[src/rtl/branch_predictor.sv]
// branch_predictor: direct-mapped BTB + saturating-counter BHT with a same-cycle IF lookup and registered EX redirect.
// Ports: clk/reset (sync, active-high); fetch_pc -> pred_hit/pred_taken/pred_target (combinational lookup);
// upd_* from EX (resolved control flow) -> redirect/redirect_pc (registered one-cycle flush request).
// Optional BP_STATS_EN adds stat_branches/stat_mispredicts saturating 32-bit counters.
module branch_predictor #(
  parameter int PC_W    = 9,
  parameter int ENTRIES = 16,
  parameter int CNT_W   = 2
) (
  input  logic            clk,
  input  logic            reset,
  input  logic [PC_W-1:0] fetch_pc,
  output logic            pred_hit,
  output logic            pred_taken,
  output logic [31:0]     pred_target,
  input  logic            upd_valid,
  input  logic [PC_W-1:0] upd_pc,
  input  logic            upd_is_jump,
  input  logic            upd_taken,
  input  logic [31:0]     upd_target,
  input  logic            upd_pred_taken,
  input  logic [31:0]     upd_pred_target,
  output logic            redirect,
  output logic [31:0]     redirect_pc
`ifdef BP_STATS_EN
  ,
  output logic [31:0]     stat_branches,
  output logic [31:0]     stat_mispredicts
`endif
);
  localparam int IDX_W = $clog2(ENTRIES);
  localparam int TAG_W = PC_W - IDX_W - 2;
  localparam logic [CNT_W-1:0] CNT_WNT = CNT_W'((1 << (CNT_W - 1)) - 1);
  localparam logic [CNT_W-1:0] CNT_WT  = CNT_W'(1 << (CNT_W - 1));
  logic             r_valid  [ENTRIES];
  logic [TAG_W-1:0] r_tag    [ENTRIES];
  logic [31:0]      r_target [ENTRIES];
  logic [CNT_W-1:0] r_cnt    [ENTRIES];
  logic             r_jump   [ENTRIES];
  logic [IDX_W-1:0] w_fidx, w_uidx;
  logic [TAG_W-1:0] w_ftag, w_utag;
  logic [CNT_W-1:0] w_ucnt, w_cnt_next;
  logic             w_uhit, w_mis;
  assign w_fidx = fetch_pc[IDX_W+1:2];
  assign w_ftag = fetch_pc[PC_W-1:IDX_W+2];
  assign w_uidx = upd_pc[IDX_W+1:2];
  assign w_utag = upd_pc[PC_W-1:IDX_W+2];
  assign pred_hit    = r_valid[w_fidx] & (r_tag[w_fidx] == w_ftag);
  assign pred_taken  = pred_hit & (r_jump[w_fidx] | r_cnt[w_fidx][CNT_W-1]);
  assign pred_target = pred_taken ? r_target[w_fidx] : 32'(fetch_pc) + 32'd4;
  assign w_uhit = r_valid[w_uidx] & (r_tag[w_uidx] == w_utag);
  assign w_ucnt = r_cnt[w_uidx];
  assign w_cnt_next = upd_taken ? ((w_ucnt == '1) ? w_ucnt : w_ucnt + CNT_W'(1))
                                : ((w_ucnt == '0) ? w_ucnt : w_ucnt - CNT_W'(1));
  assign w_mis = upd_valid & ((upd_taken != upd_pred_taken) |
                              (upd_taken & upd_pred_taken & (upd_target != upd_pred_target)));
  always_ff @(posedge clk) begin
    if (reset) begin
      for (int i = 0; i < ENTRIES; i++) begin
        r_valid[i] <= 1'b0;
        r_cnt[i]   <= CNT_WNT;
        r_jump[i]  <= 1'b0;
      end
      redirect    <= 1'b0;
      redirect_pc <= '0;
    end else begin
      redirect    <= w_mis;
      redirect_pc <= upd_taken ? upd_target : 32'(upd_pc) + 32'd4;
      if (upd_valid) begin
        if (w_uhit && upd_is_jump) begin
          r_target[w_uidx] <= upd_target;
          r_jump[w_uidx]   <= 1'b1;
          r_cnt[w_uidx]    <= '1;
        end else if (w_uhit) begin
          r_cnt[w_uidx] <= w_cnt_next;
          if (upd_taken) r_target[w_uidx] <= upd_target;
        end else if (upd_taken) begin
          r_valid[w_uidx]  <= 1'b1;
          r_tag[w_uidx]    <= w_utag;
          r_target[w_uidx] <= upd_target;
          r_jump[w_uidx]   <= upd_is_jump;
          r_cnt[w_uidx]    <= upd_is_jump ? '1 : CNT_WT;
        end
      end
    end
  end
`ifdef BP_STATS_EN
  always_ff @(posedge clk) begin
    if (reset) begin
      stat_branches    <= '0;
      stat_mispredicts <= '0;
    end else begin
      if (upd_valid && stat_branches != '1) stat_branches <= stat_branches + 32'd1;
      if (w_mis && stat_mispredicts != '1) stat_mispredicts <= stat_mispredicts + 32'd1;
    end
  end
`endif
endmodule

[config.mk]
export PLATFORM = ihp-sg13g2
export DESIGN_NAME = branch_predictor
export DESIGN_NICKNAME = d
export VERILOG_FILES = /design/src/rtl/branch_predictor.sv
export SDC_FILE = /design/constraint.sdc
export NUM_CORES = 1
export LEC_CHECK = 0
export BUFFER_PORTS_ARGS = -buffer_cell sg13g2_buf_2
export CAP_MARGIN = 25
export CORE_MARGIN = 22
export CORE_UTILIZATION = 60
export DETAILED_ROUTE_END_ITERATION = 10
export GPL_TIMING_DRIVEN = 0
export PLACE_DENSITY = 0.81
export REMOVE_ABC_BUFFERS = 1
export SETUP_SLACK_MARGIN = 0.5
export SLEW_MARGIN = 25
export SYNTH_ARGS = -nofsm -noshare
export SYNTH_HDL_FRONTEND = slang
export SYNTH_SLANG_ARGS = --single-unit
[constraint.sdc]
create_clock -name clk -period 5.85 [get_ports clk]
set_clock_uncertainty 0.15 [all_clocks]
set_input_delay 1.17 -clock clk [delete_from_list [all_inputs] [get_ports clk]]
set_output_delay 1.17 -clock clk [all_outputs]
set_load 0.02 [all_outputs]
[ihp-sg13g2_excerpts/config.mk]
# From ihp-sg13g2/config.mk (excerpt)
# A value set with ?= is a default, which the design's own settings replace.
export DONT_USE_CELLS += \
sg13g2_lgcp_1 \
sg13g2_sighold \
sg13g2_slgcp_1 \
sg13g2_dfrbp_2
export CORE_MARGIN ?= 17.5
export PLACE_DENSITY ?= 0.65
export MIN_ROUTING_LAYER    ?= Metal2
export MAX_ROUTING_LAYER    ?= Metal5
[ihp-sg13g2_excerpts/tech.lef]
# From ihp-sg13g2/lef/sg13g2_tech.lef (excerpt)
LAYER Metal2
  TYPE ROUTING ;
  DIRECTION VERTICAL ;
  PITCH 0.48 ;
  WIDTH 0.20 ;
END Metal2
LAYER Metal3
  TYPE ROUTING ;
  DIRECTION HORIZONTAL ;
  PITCH 0.42 ;
  WIDTH 0.20 ;
END Metal3
LAYER Metal4
  TYPE ROUTING ;
  DIRECTION VERTICAL ;
  PITCH 0.48 ;
  WIDTH 0.20 ;
END Metal4
LAYER Metal5
  TYPE ROUTING ;
  DIRECTION HORIZONTAL ;
  PITCH 0.42 ;
  WIDTH 0.20 ;
END Metal5
# From ihp-sg13g2/lef/sg13g2_stdcell.lef (excerpt)
SITE CoreSite
  CLASS CORE ;
  SIZE 0.48 BY 3.78 ;
END CoreSite
[ihp-sg13g2_excerpts/setRC.tcl]
# From ihp-sg13g2/setRC.tcl (excerpt)
# Resistance in kohm and capacitance in pF, per um of wire. Final timing uses extracted values instead.
set_layer_rc -layer Metal2 -resistance 2.53519E-03 -capacitance 1.69121E-04
set_layer_rc -layer Metal3 -resistance 1.54329E-03 -capacitance 1.82832E-04
set_layer_rc -layer Metal4 -resistance 6.31424E-04 -capacitance 1.66454E-04
set_layer_rc -layer Metal5 -resistance 6.84051E-04 -capacitance 8.57431E-05
set_wire_rc -signal -resistance 2.07259E-03 -capacitance 1.73072E-04
set_wire_rc -clock -resistance 2.48603E-03 -capacitance 1.44812E-04
[ihp-sg13g2_excerpts/cells.lib]
/* Parts of the Liberty data used for synthesis and timing (excerpt, values as in the source).
   Cells: for some kinds of gate, the type with the most instances after synthesis of the first run.
   It also covers part of the worst setup path after layout of the first run. Some of that path's
   arcs have their delay table, in full. Where several tables fit an arc's edges, the slowest sets
   its delay; tables that set no delay on this path are left out. Everything else is left out. */
/* ihp-sg13g2/lib/sg13g2_stdcell_typ_1p20V_25C.lib */
library (sg13g2_stdcell_typ_1p20V_25C) {
  delay_model : table_lookup;
  capacitive_load_unit (1,pf);
  leakage_power_unit : "1pW";
  time_unit : "1ns";
  voltage_unit : "1V";
  nom_temperature : 25;
  nom_voltage : 1.2;
  operating_conditions (sg13g2_stdcell_typ_1p20V_25C) {
    process : 1;
    temperature : 25;
    voltage : 1.2;
  }
  lu_table_template (TIMING_DELAY_7x7ds1) {
    variable_1 : input_net_transition;
    variable_2 : total_output_net_capacitance;
  }
  cell (sg13g2_buf_1) {
    area : 7.2576;
    cell_leakage_power : 110.317;
    pin (X) {
      direction : "output";
      function : "A";
      max_capacitance : 0.3;
      timing () {
        related_pin : "A";
        timing_sense : positive_unate;
        timing_type : combinational;
        cell_fall (TIMING_DELAY_7x7ds1) {
          index_1 ("0.0186, 0.0966, 0.174, 0.3294, 0.6408, 1.263, 2.5074");
          index_2 ("0.001, 0.0234, 0.039, 0.0648, 0.108, 0.18, 0.3");
          values ( \
            "0.0526983, 0.107891, 0.142774, 0.200168, 0.296146, 0.455843, 0.722237", \
            "0.0854813, 0.142136, 0.177085, 0.234525, 0.330515, 0.491617, 0.756459", \
            "0.105421, 0.163464, 0.198522, 0.256115, 0.352066, 0.511884, 0.778005", \
            "0.132725, 0.194589, 0.229552, 0.287209, 0.383192, 0.54323, 0.809102", \
            "0.16867, 0.237272, 0.27227, 0.32979, 0.425438, 0.585066, 0.851331", \
            "0.212305, 0.292907, 0.329177, 0.387075, 0.482603, 0.641712, 0.908017", \
            "0.262584, 0.362418, 0.402889, 0.463657, 0.559591, 0.719389, 0.985341" \
          );
        }
      }
    }
    pin (A) {
      direction : "input";
      capacitance : 0.00226339;
    }
  }
  cell (sg13g2_dfrbpq_1) {
    area : 48.9888;
    cell_leakage_power : 510.516;
    pin (Q) {
      direction : "output";
      function : "IQ";
      max_capacitance : 0.3;
    }
    pin (CLK) {
      direction : "input";
      capacitance : 0.00276968;
    }
    pin (D) {
      direction : "input";
      capacitance : 0.00141962;
    }
    pin (RESET_B) {
      direction : "input";
      capacitance : 0.00508666;
    }
    ff (IQ,IQN) {
      clear : "RESET_B'";
      clocked_on : "CLK";
      next_state : "D";
    }
  }
  cell (sg13g2_mux2_1) {
    area : 18.144;
    cell_leakage_power : 246.339;
    pin (X) {
      direction : "output";
      function : "(!S*A0)+(S*A1)";
      max_capacitance : 0.3;
    }
    pin (A0) {
      direction : "input";
      capacitance : 0.00278055;
    }
    pin (A1) {
      direction : "input";
      capacitance : 0.00288461;
    }
    pin (S) {
      direction : "input";
      capacitance : 0.00505031;
    }
  }
  cell (sg13g2_mux4_1) {
    area : 38.1024;
    pin (X) {
      direction : "output";
      function : "(A0*(!S0*!S1))+(A1*(S0*!S1))+(A2*(!S0*S1))+(A3*(S0*S1))";
      max_capacitance : 0.3;
      timing () {
        related_pin : "S0";
        timing_sense : negative_unate;
        timing_type : combinational;
        when : "(A2 * !A3 * S1)";
        cell_fall (TIMING_DELAY_7x7ds1) {
          index_1 ("0.0186, 0.0966, 0.174, 0.3294, 0.6408, 1.263, 2.5074");
          index_2 ("0.001, 0.0234, 0.039, 0.0648, 0.108, 0.18, 0.3");
          values ( \
            "0.194835, 0.275779, 0.316005, 0.376246, 0.473544, 0.633285, 0.898353", \
            "0.234428, 0.315231, 0.355565, 0.416041, 0.513167, 0.672991, 0.938279", \
            "0.259685, 0.3404, 0.380296, 0.440952, 0.538142, 0.697789, 0.963171", \
            "0.296848, 0.377372, 0.417106, 0.477745, 0.574825, 0.734406, 0.999884", \
            "0.352369, 0.433161, 0.472763, 0.533236, 0.630368, 0.789764, 1.05485", \
            "0.432988, 0.514317, 0.554269, 0.61458, 0.711835, 0.871289, 1.13639", \
            "0.545097, 0.628162, 0.66899, 0.729649, 0.827378, 0.987331, 1.25271" \
          );
        }
      }
    }
    pin (A0) {
      direction : "input";
      capacitance : 0.0027824;
    }
    pin (A1) {
      direction : "input";
      capacitance : 0.00275974;
    }
    pin (A2) {
      direction : "input";
      capacitance : 0.00278105;
    }
    pin (A3) {
      direction : "input";
      capacitance : 0.00284281;
    }
    pin (S0) {
      direction : "input";
      capacitance : 0.00824878;
    }
    pin (S1) {
      direction : "input";
      capacitance : 0.00501805;
    }
  }
  cell (sg13g2_nand2_1) {
    area : 7.2576;
    pin (Y) {
      direction : "output";
      function : "!(A*B)";
      max_capacitance : 0.3;
      timing () {
        related_pin : "A";
        timing_sense : negative_unate;
        timing_type : combinational;
        cell_fall (TIMING_DELAY_7x7ds1) {
          index_1 ("0.0186, 0.0966, 0.174, 0.3294, 0.6408, 1.263, 2.5074");
          index_2 ("0.001, 0.0234, 0.039, 0.0648, 0.108, 0.18, 0.3");
          values ( \
            "0.0301493, 0.124142, 0.187883, 0.29313, 0.469409, 0.762919, 1.25192", \
            "0.0529312, 0.165599, 0.230177, 0.335584, 0.511926, 0.805905, 1.2946", \
            "0.0657727, 0.201198, 0.27019, 0.377409, 0.55381, 0.84744, 1.33675", \
            "0.083334, 0.257155, 0.338092, 0.455491, 0.636576, 0.930417, 1.41947", \
            "0.108238, 0.339725, 0.442995, 0.58445, 0.789091, 1.09727, 1.58804", \
            "0.142924, 0.458353, 0.594399, 0.778627, 1.03151, 1.38982, 1.91688", \
            "0.191579, 0.617376, 0.80621, 1.05328, 1.38733, 1.84044, 2.47157" \
          );
        }
      }
    }
    pin (A) {
      direction : "input";
      capacitance : 0.00288593;
    }
    pin (B) {
      direction : "input";
      capacitance : 0.00297812;
    }
  }
  cell (sg13g2_nand2b_1) {
    area : 9.072;
    cell_leakage_power : 128.618;
    pin (Y) {
      direction : "output";
      function : "!(!A_N*B)";
      max_capacitance : 0.3;
    }
    pin (A_N) {
      direction : "input";
      capacitance : 0.00224218;
    }
    pin (B) {
      direction : "input";
      capacitance : 0.00302537;
    }
  }
}
==> Use of the excerpt's cells after synthesis of the first run <==
{ "synth_cells_by_type": {"columns": ["cell", "n", "total_area_um2"], "rows": [
  ["dfrbpq_1", 657, 32185.6],
  ["mux2_1", 621, 11267.4],
  ["mux4_1", 204, 7772.9],
  ["buf_1", 120, 870.9],
  ["nand2b_1", 51, 462.7],
  ["nand2_1", 30, 217.7],
  ["other types (32)", 446, 6329.8],
  ["total", 2129, 59107.1]
]} }

==> Slew, load and delay along the final worst setup path of the first run <==
Loads are pin plus wire capacitance. Wire resistance can move a delay away from a plain table lookup.
{ "layout_path_start": {"path_kind": "input-to-output", "port_arrival_ns": 1.1700} }
{ "layout_arcs": {"columns": ["cell", "arc", "edges", "wire_delay_in_ns", "input_transition_ns", "fanout", "load_pF", "arc_delay_ns"], "rows": [
  ["buf_2", "A->X", "rise->rise", 0.0001, 0.0001, 1, 0.0052, 0.0536],
  ["buf_2", "A->X", "rise->rise", 0.0000, 0.0218, 4, 0.0720, 0.1599],
  ["buf_4", "A->X", "rise->rise", 0.0005, 0.1531, 5, 0.0738, 0.1946],
  ["buf_2", "A->X", "rise->rise", 0.0020, 0.0911, 8, 0.0843, 0.2121],
  ["buf_2", "A->X", "rise->rise", 0.0004, 0.1775, 8, 0.0742, 0.2294],
  ["mux4_1", "S0->X", "rise->fall", 0.0005, 0.1578, 1, 0.0042, 0.2661],
  ["mux4_1", "A2->X", "fall->fall", 0.0000, 0.0435, 1, 0.0115, 0.2180],
  ["xnor2_1", "B->Y", "fall->rise", 0.0002, 0.0645, 1, 0.0038, 0.0807],
  ["nand2_1", "A->Y", "rise->fall", 0.0000, 0.0677, 1, 0.0043, 0.0602],
  ["a21oi_1", "B1->Y", "fall->rise", 0.0000, 0.0443, 2, 0.0243, 0.1941],
  ["nand2_2", "B->Y", "rise->fall", 0.0007, 0.2238, 3, 0.0558, 0.2388],
  ["buf_1", "A->X", "fall->fall", 0.0010, 0.1904, 5, 0.0626, 0.2518],
  ["buf_2", "A->X", "fall->fall", 0.0004, 0.1988, 8, 0.0653, 0.2118],
  ["mux2_1", "S->X", "fall->rise", 0.0006, 0.1104, 1, 0.0060, 0.1679],
  ["buf_2", "A->X", "rise->rise", 0.0001, 0.0440, 1, 0.0310, 0.1140]
]} }
{ "layout_capture": {"t_arrival_ns": 3.8302, "required_time_ns": 4.5300, "setup_slack_ns": 0.6998} }

==> impl_metrics.py, run 1 <==
metrics = {
    "status": {
        "status": "finished, violations left",
        "violations": "max-fanout violations",
    },
    "clock_network": {
        "h-tree-depth": 4,
        "clk_pin_slew_worst_paths_ns": 0.02,
        "clk_path_buf_depth": 3,
        "ctsHoldBuffers": 0,
        "root_buffer": "buf_16",
        "clock_sinks": 657,
        "clk_latency_ns": 0.35,
        "cts_tree": "built",
        "numCtsBuffers": 100,
    },
    "routing": {
        "ant_nets": 0,
        "drcViolationCount": 0,
        "wl_um": 125000,
        "vias_per_cell": 6.37,
        "drt_iter0_drc": 1116,
        "metal4_length_um": 3660,
        "first_pass_iters": 4,
        "vias": 19992,
        "wl_per_cell_um": 39.8,
        "metal2_length_um": 63500,
        "wl_metal3_um": 57600,
    },
    "floorplanning": {
        "ios": 155,
        "initial_core_util": 0.608,
        "n_tap_cell": 0,
        "die_w_um": 358,
        "die_h_um": 358,
        "core_area_um2": 97200,
        "die-area_um2": 128000,
        "rows": 82,
    },
    "logic_synthesis": {
        "synth.area.top_cells": "dfrbpq_1, mux2_1, mux4_1",
        "synth_seq_area_share": 0.545,
        "ys_types": 38,
        "synthCells": 2129,
        "avgSynthCellArea_um2": 27.8,
        "synth_top_area_cell": "dfrbpq_1",
        "synthFlopType": "dfrbpq_1",
        "ys_ff_latch": 657,
        "yosys.area.top_type_share": 0.545,
        "synth_warnings": 1,
        "synth_area_um2": 59100,
    },
    "timing": {
        "drv_fanout": 1,
        "drv_slew": 0,
        "finalHoldViolations": 0,
        "relSlewSlack": 0.750,
        "rsz0062_at_grt": "no",
        "fin_crit_sh": 0.880,
        "period_minus_slack_ns": 5.15,
        "setup-violations-final": 0,
        "clock.fmax_ghz": 0.194,
        "worst_pin_slew_ns": 0.626,
    },
    "setup_path": {
        "max_stage_delay_ns": 0.27,
        "crit_top_cell": "buf_2",
        "crit_chain": "buf_2, buf_2, buf_4, buf_2, buf_2, mux4_1, mux4_1, xnor2_1, nand2_1, a21oi_1, nand2_2, buf_1, buf_2, mux2_1, buf_2",
        "crit_slowest_cell": "mux4_1",
        "worstPathRequired_ns": 4.53,
        "path_class": "input port to output port",
        "critical_path_peak_fanout": 8,
        "end_kind": "output port",
        "start_kind": "input port",
        "crit_arrival_ns": 3.83,
    },
    "placement": {
        "dp_cells": 3022,
        "dpl.hpwl_um": 93600,
        "port_buffers": 154,
        "place_congestion": 0.520,
    },
    "finish": {
        "fin_cells": 3137,
        "syn_to_final_growth_pct": 16.7,
        "num-fill-cells": 3812,
        "final_core_util": 0.710,
        "diodes": 0,
        "drive_gt1_frac": 0.102,
        "final_nets": 3212,
    },
    "power": {
        "leakage_uw": 2.31,
        "max-vdd-ir-drop_mv": 2.17,
        "power_uw": 12100,
        "power_per_cell_area_nw_per_um2": 176,
    },
    "global_route": {
        "grt_pass1_vias": 21468,
        "grt_max_degree": 17,
        "grt_pass1_wl_um": 180000,
        "grt_use_total": 0.126,
        "antenna_found_initial": 0,
        "grt_overflow_total": 0,
    },
    "min_path": {
        "hold_class": "register to register",
    },
    "run": {
        "drv_cap": 0,
    },
}
## cell type report
type / instances / area (um^2) / share of cell area
sequential: 657 / 32200 / 0.467
inverter: 12 / 68.9 / 0.00100
tie: 657 / 4770 / 0.0691
clock inverter: 1 / 5.44 / 0.0000789
timing repair buffer: 469 / 3710 / 0.0538
clock buffer: 114 / 5170 / 0.0750
multi-input combinational: 1227 / 23100 / 0.334
## critical path, delay by kind of cell
kind                   cells  cell delay, ns
multiplexers               3            0.66
AO/OA/AOI/OAI              1            0.19
XOR/XNOR                   1            0.08
AND/OR/NAND/NOR            2            0.30
buffers and inverters      8            1.41
## metal layers
metal | track usage | part of all wire
Metal2 | 0.297 | 0.51
Metal3 | 0.210 | 0.46
Metal4 | 0.00337 | 0.029
Metal5 | 0 | 0.00033
## registers in the layout, summed over array words and instances (netlist names)
signal and cells:
r_cnt 32, r_jump 16, r_tag 48, r_target 512
r_valid 16, redirect 1, redirect_pc 32
## metrics by stage
stage / setup TNS, ns / area, um^2 / setup slack [ns] / hold slack, ns
finish: 0 / 69000 / 0.700 / 0.160
CTS: 0 / 69000 / 0.512 / 0.165
global route: 0 / 69000 / 0.522 / 0.174
global placement: -88.57 / 61500 / -3.09 / 0.152
floorplan: 0 / 60100 / 0.958 / 0.133
detailed placement: -0.975 / 63800 / -0.191 / 0.158
## where the power goes
part | total (uW) | internal, uW | switching [uW]
Clock | 4210 | 2830 | 1380
Combinational | 964 | 573 | 390
Sequential | 6960 | 6770 | 196
Total | 12100 | 10200 | 1970
## cells in the mapped netlist, types with 5 or more instances
cell type and instances:
dfrbpq_1 657, and2_1 26, a22oi_1 17, buf_16 34, xor2_1 28, xnor2_1 18, mux4_1 204, a21oi_1 21
nand4_1 8, nand3_1 21, nor2b_1 42, nor4_1 9, inv_1 10, a21o_1 5, nor2_1 44, mux2_1 621
nand2_1 30, nor3_1 14, nor2_2 6, buf_4 17, buf_2 21, buf_1 120, nand2_2 10, o21ai_1 24
nor2b_2 15, buf_8 40, nand2b_1 51
## cell usage in the layout (no fill, tap or decap), types with 3 or more instances in the layout
| cell type | Yosys | final |
|---|---|---|
| a21o_1 | 5 | 5 |
| a21oi_1 | 21 | 21 |
| a22oi_1 | 17 | 17 |
| and2_1 | 26 | 26 |
| buf_1 | 120 | 304 |
| buf_16 | 34 | 114 |
| buf_2 | 21 | 164 |
| dfrbpq_1 | 657 | 657 |
| inv_1 | 10 | 11 |
| mux2_1 | 621 | 621 |
| mux4_1 | 204 | 204 |
| nand2_1 | 30 | 29 |
| nand2_2 | 10 | 11 |
| nand2b_1 | 51 | 51 |
| nand3_1 | 21 | 21 |
| nand4_1 | 8 | 8 |
| nor2_1 | 44 | 44 |
| nor2_2 | 6 | 6 |
| nor2b_1 | 42 | 42 |
| nor2b_2 | 15 | 15 |
| nor3_1 | 14 | 14 |
| nor3_2 | 3 | 3 |
| nor4_1 | 9 | 9 |
| o21ai_1 | 24 | 24 |
| tiehi | 1 | 657 |
| xnor2_1 | 18 | 18 |
| xor2_1 | 28 | 28 |
## repair_timing
action / in CTS / in global routing
endpoints found under the hold margin: 0 / 0
setup buffers: 0 / 0
pin swaps: 0 / 1
gates resized for setup: 9 / 4
setup endpoints to repair: 33 / 24
## logic make-up (layout without fill, tap and decap cells)
family / count (synthesis) / count (layout) / synth area share
other: 1 / 657 / 0.000123
DFF: 657 / 657 / 0.545
buffers and inverters: 244 / 596 / 0.0654
and+or+nand+nor: 285 / 285 / 0.0443
AOI/OAI and AO/OA: 69 / 69 / 0.0116
muxes: 827 / 827 / 0.323
xor gates and xnor gates: 46 / 46 / 0.0113
## path summary, 6_finish.rpt
check / from / to / slack (ns) / depth (start not counted)
worst min register to register: r_valid[14]$_DFF_P_ / r_valid[14]$_DFF_P_ / 0.16 / 2
worst max register to register: r_tag[6][1]$_DFFE_PP_ / r_target[1][10]$_DFFE_PP_ / 2.84 / 11
worst max-delay path: fetch_pc[2] / pred_target[4] / 0.70 / 15
worst min-delay path: r_valid[14]$_DFF_P_ / r_valid[14]$_DFF_P_ / 0.16 / 2
(Power assumes the default switching activity.)
==> run 2: changes to the inputs <==
CTS_BUF_LIST = sg13g2_buf_8   (was default)
==> impl_metrics.py, run 2 (synthesized netlist as in run 1, its figures left out) <==
metrics = {
    "power": {
        "max-vdd-ir-drop_mv": 2.58,
        "power_uw": 10500,
        "power_per_cell_area_nw_per_um2": 157,
        "leakage_uw": 2.37,
    },
    "setup_path": {
        "crit_buf_inv": 7,
        "crit_slowest_cell": "buf_1",
        "worstPathRequired_ns": 4.53,
        "critical_path_peak_fanout": 8,
        "start_kind": "input port",
        "rrSetupSlack_ns": 2.81,
        "max_stage_delay_ns": 0.42,
        "end_kind": "output port",
        "crit_chain": "buf_2, buf_1, buf_1, mux4_1, mux4_1, xnor2_1, nand2_1, a21oi_1, nand2_2, buf_1, buf_1, buf_2, mux2_1, buf_2",
        "crit_arrival_ns": 3.89,
        "path_class": "input port to output port",
        "crit_top_cell": "buf_1",
        "path_delay_family": "buffers and inverters",
    },
    "timing": {
        "hold_slack_ns": 0.163,
        "drv_slew": 0,
        "relSlewSlack": 0.746,
        "worst_pin_slew_ns": 0.637,
        "finalHoldViolations": 0,
        "setup-violations-final": 0,
        "clock.fmax_ghz": 0.192,
        "period_minus_slack_ns": 5.21,
        "drv_fanout": 1,
        "rsz0062_at_grt": "no",
        "fin_crit_sh": 0.890,
    },
    "finish": {
        "largest-register": "r_target",
        "syn_to_final_growth_pct": 12.5,
        "diodes": 0,
        "final_nets": 3214,
        "largest_reg_flops": 512,
        "top_regs": "r_target (512), r_tag (48)",
        "fin_area_um2": 66500,
        "num-fill-cells": 4071,
        "drive_gt1_frac": 0.102,
        "final_cell_mix": "dfrbpq_1, tiehi, mux2_1, buf_1, mux4_1",
    },
    "placement": {
        "port_buffers": 154,
        "place_congestion": 0.520,
        "dpl.hpwl_um": 93600,
        "placed_area_um2": 63800,
    },
    "global_route": {
        "grt_pass1_wl_um": 177000,
        "grt_use_total": 0.123,
        "grt_pass1_vias": 21251,
        "grt_overflow_total": 0,
        "grt_max_degree": 17,
        "antenna_found_initial": 0,
    },
    "clock_network": {
        "h-tree-depth": 4,
        "root_buffer": "buf_8",
        "ctsHoldBuffers": 0,
        "cts_tree": "built",
        "clk_latency_ns": 0.39,
        "clk_path_buf_depth": 3,
        "clock_sinks": 657,
        "clk_pin_slew_worst_paths_ns": 0.03,
        "numCtsBuffers": 100,
    },
    "status": {
        "status": "finished, violations left",
        "violations": "max-fanout violations",
    },
    "floorplanning": {
        "die_w_um": 358,
        "initial_core_util": 0.608,
        "n_tap_cell": 0,
        "ios": 155,
        "rows": 82,
        "core_area_um2": 97200,
        "die-area_um2": 128000,
        "die_h_um": 358,
    },
    "routing": {
        "first_pass_iters": 5,
        "drt_iter0_drc": 1028,
        "vias": 19783,
        "drcViolationCount": 0,
        "ant_nets": 0,
        "wl_per_cell_um": 39.2,
        "vias_per_cell": 6.30,
        "wl_um": 123000,
    },
    "min_path": {
        "hold_class": "register to register",
    },
    "run": {
        "drv_cap": 0,
    },
}
run 2: changes by cell type in the layout (fill, tap and decap cells not counted), sizes merged:
| cell | before | now |
|---|---|---|
| buf | 583 | 584 |
| inv | 13 | 14 |
run 2: timing repair:
item / CTS / global route
setup endpoints to repair: 33 / 24
pin swaps: 0 / 1
resized for setup: 9 / 2
setup buffers: 0 / 2
run 2: layout make-up:
cell class,instances,area [um^2],share of cell area
sequential,657,32200,0.484
timing repair buffer,471,3730,0.0560
inverter,12,68.9,0.00104
multi-input combinational,1227,23100,0.347
clock inverter,2,23.6,0.000355
tie,657,4770,0.0717
clock buffer,113,2670,0.0401
run 2: path summary, 6_finish.rpt:
kind	start	endpoint	cells after the start
setup / recovery	fetch_pc[3]	pred_target[4]	14
setup reg to reg	r_tag[7][1]$_DFFE_PP_	r_target[1][10]$_DFFE_PP_	11
hold reg to reg	r_valid[14]$_DFF_P_	r_valid[14]$_DFF_P_	2
hold / removal	r_valid[14]$_DFF_P_	r_valid[14]$_DFF_P_	2
run 2: where the power goes:
part           total [uW]  internal (uW)  switching (uW)
registers            6950           6750             191
logic                 960            573             387
clock network        2560           1420            1140
run 2: per-stage QoR:
| step | TNS (ns) | worst slack, ns | instances | util |
|---|---|---|---|---|
| after floorplan | 0 | 0.958 | 2553 | - |
| after global placement | -88.57 | -3.09 | 2707 | 0.633 |
| after detailed placement | -0.975 | -0.191 | 3022 | 0.656 |
| after CTS | 0 | 0.508 | 3137 | 0.684 |
| after global routing | 0 | 0.497 | 3139 | 0.684 |
| final | 0 | 0.643 | 3139 | 0.684 |
run 2: metal layers:
| layer | vias to the layer above | global-route usage | routed length (um) | share of wire |
|---|---|---|---|---|
| Metal1 | 9893 | - | - | - |
| Metal2 | 9417 | 0.291 | 62400 | 0.51 |
| Metal3 | 467 | 0.208 | 57000 | 0.46 |
| Metal4 | 6 | 0.00341 | 3340 | 0.027 |
| Metal5 | - | 0 | 108 | 0.00088 |
run 2: worst min-delay path: cells and delay by family, from the launching register on:
family / cells / cell delay [ns]
AND/OR/NAND/NOR: 2 / 0.08
flip-flops: 1 / 0.19
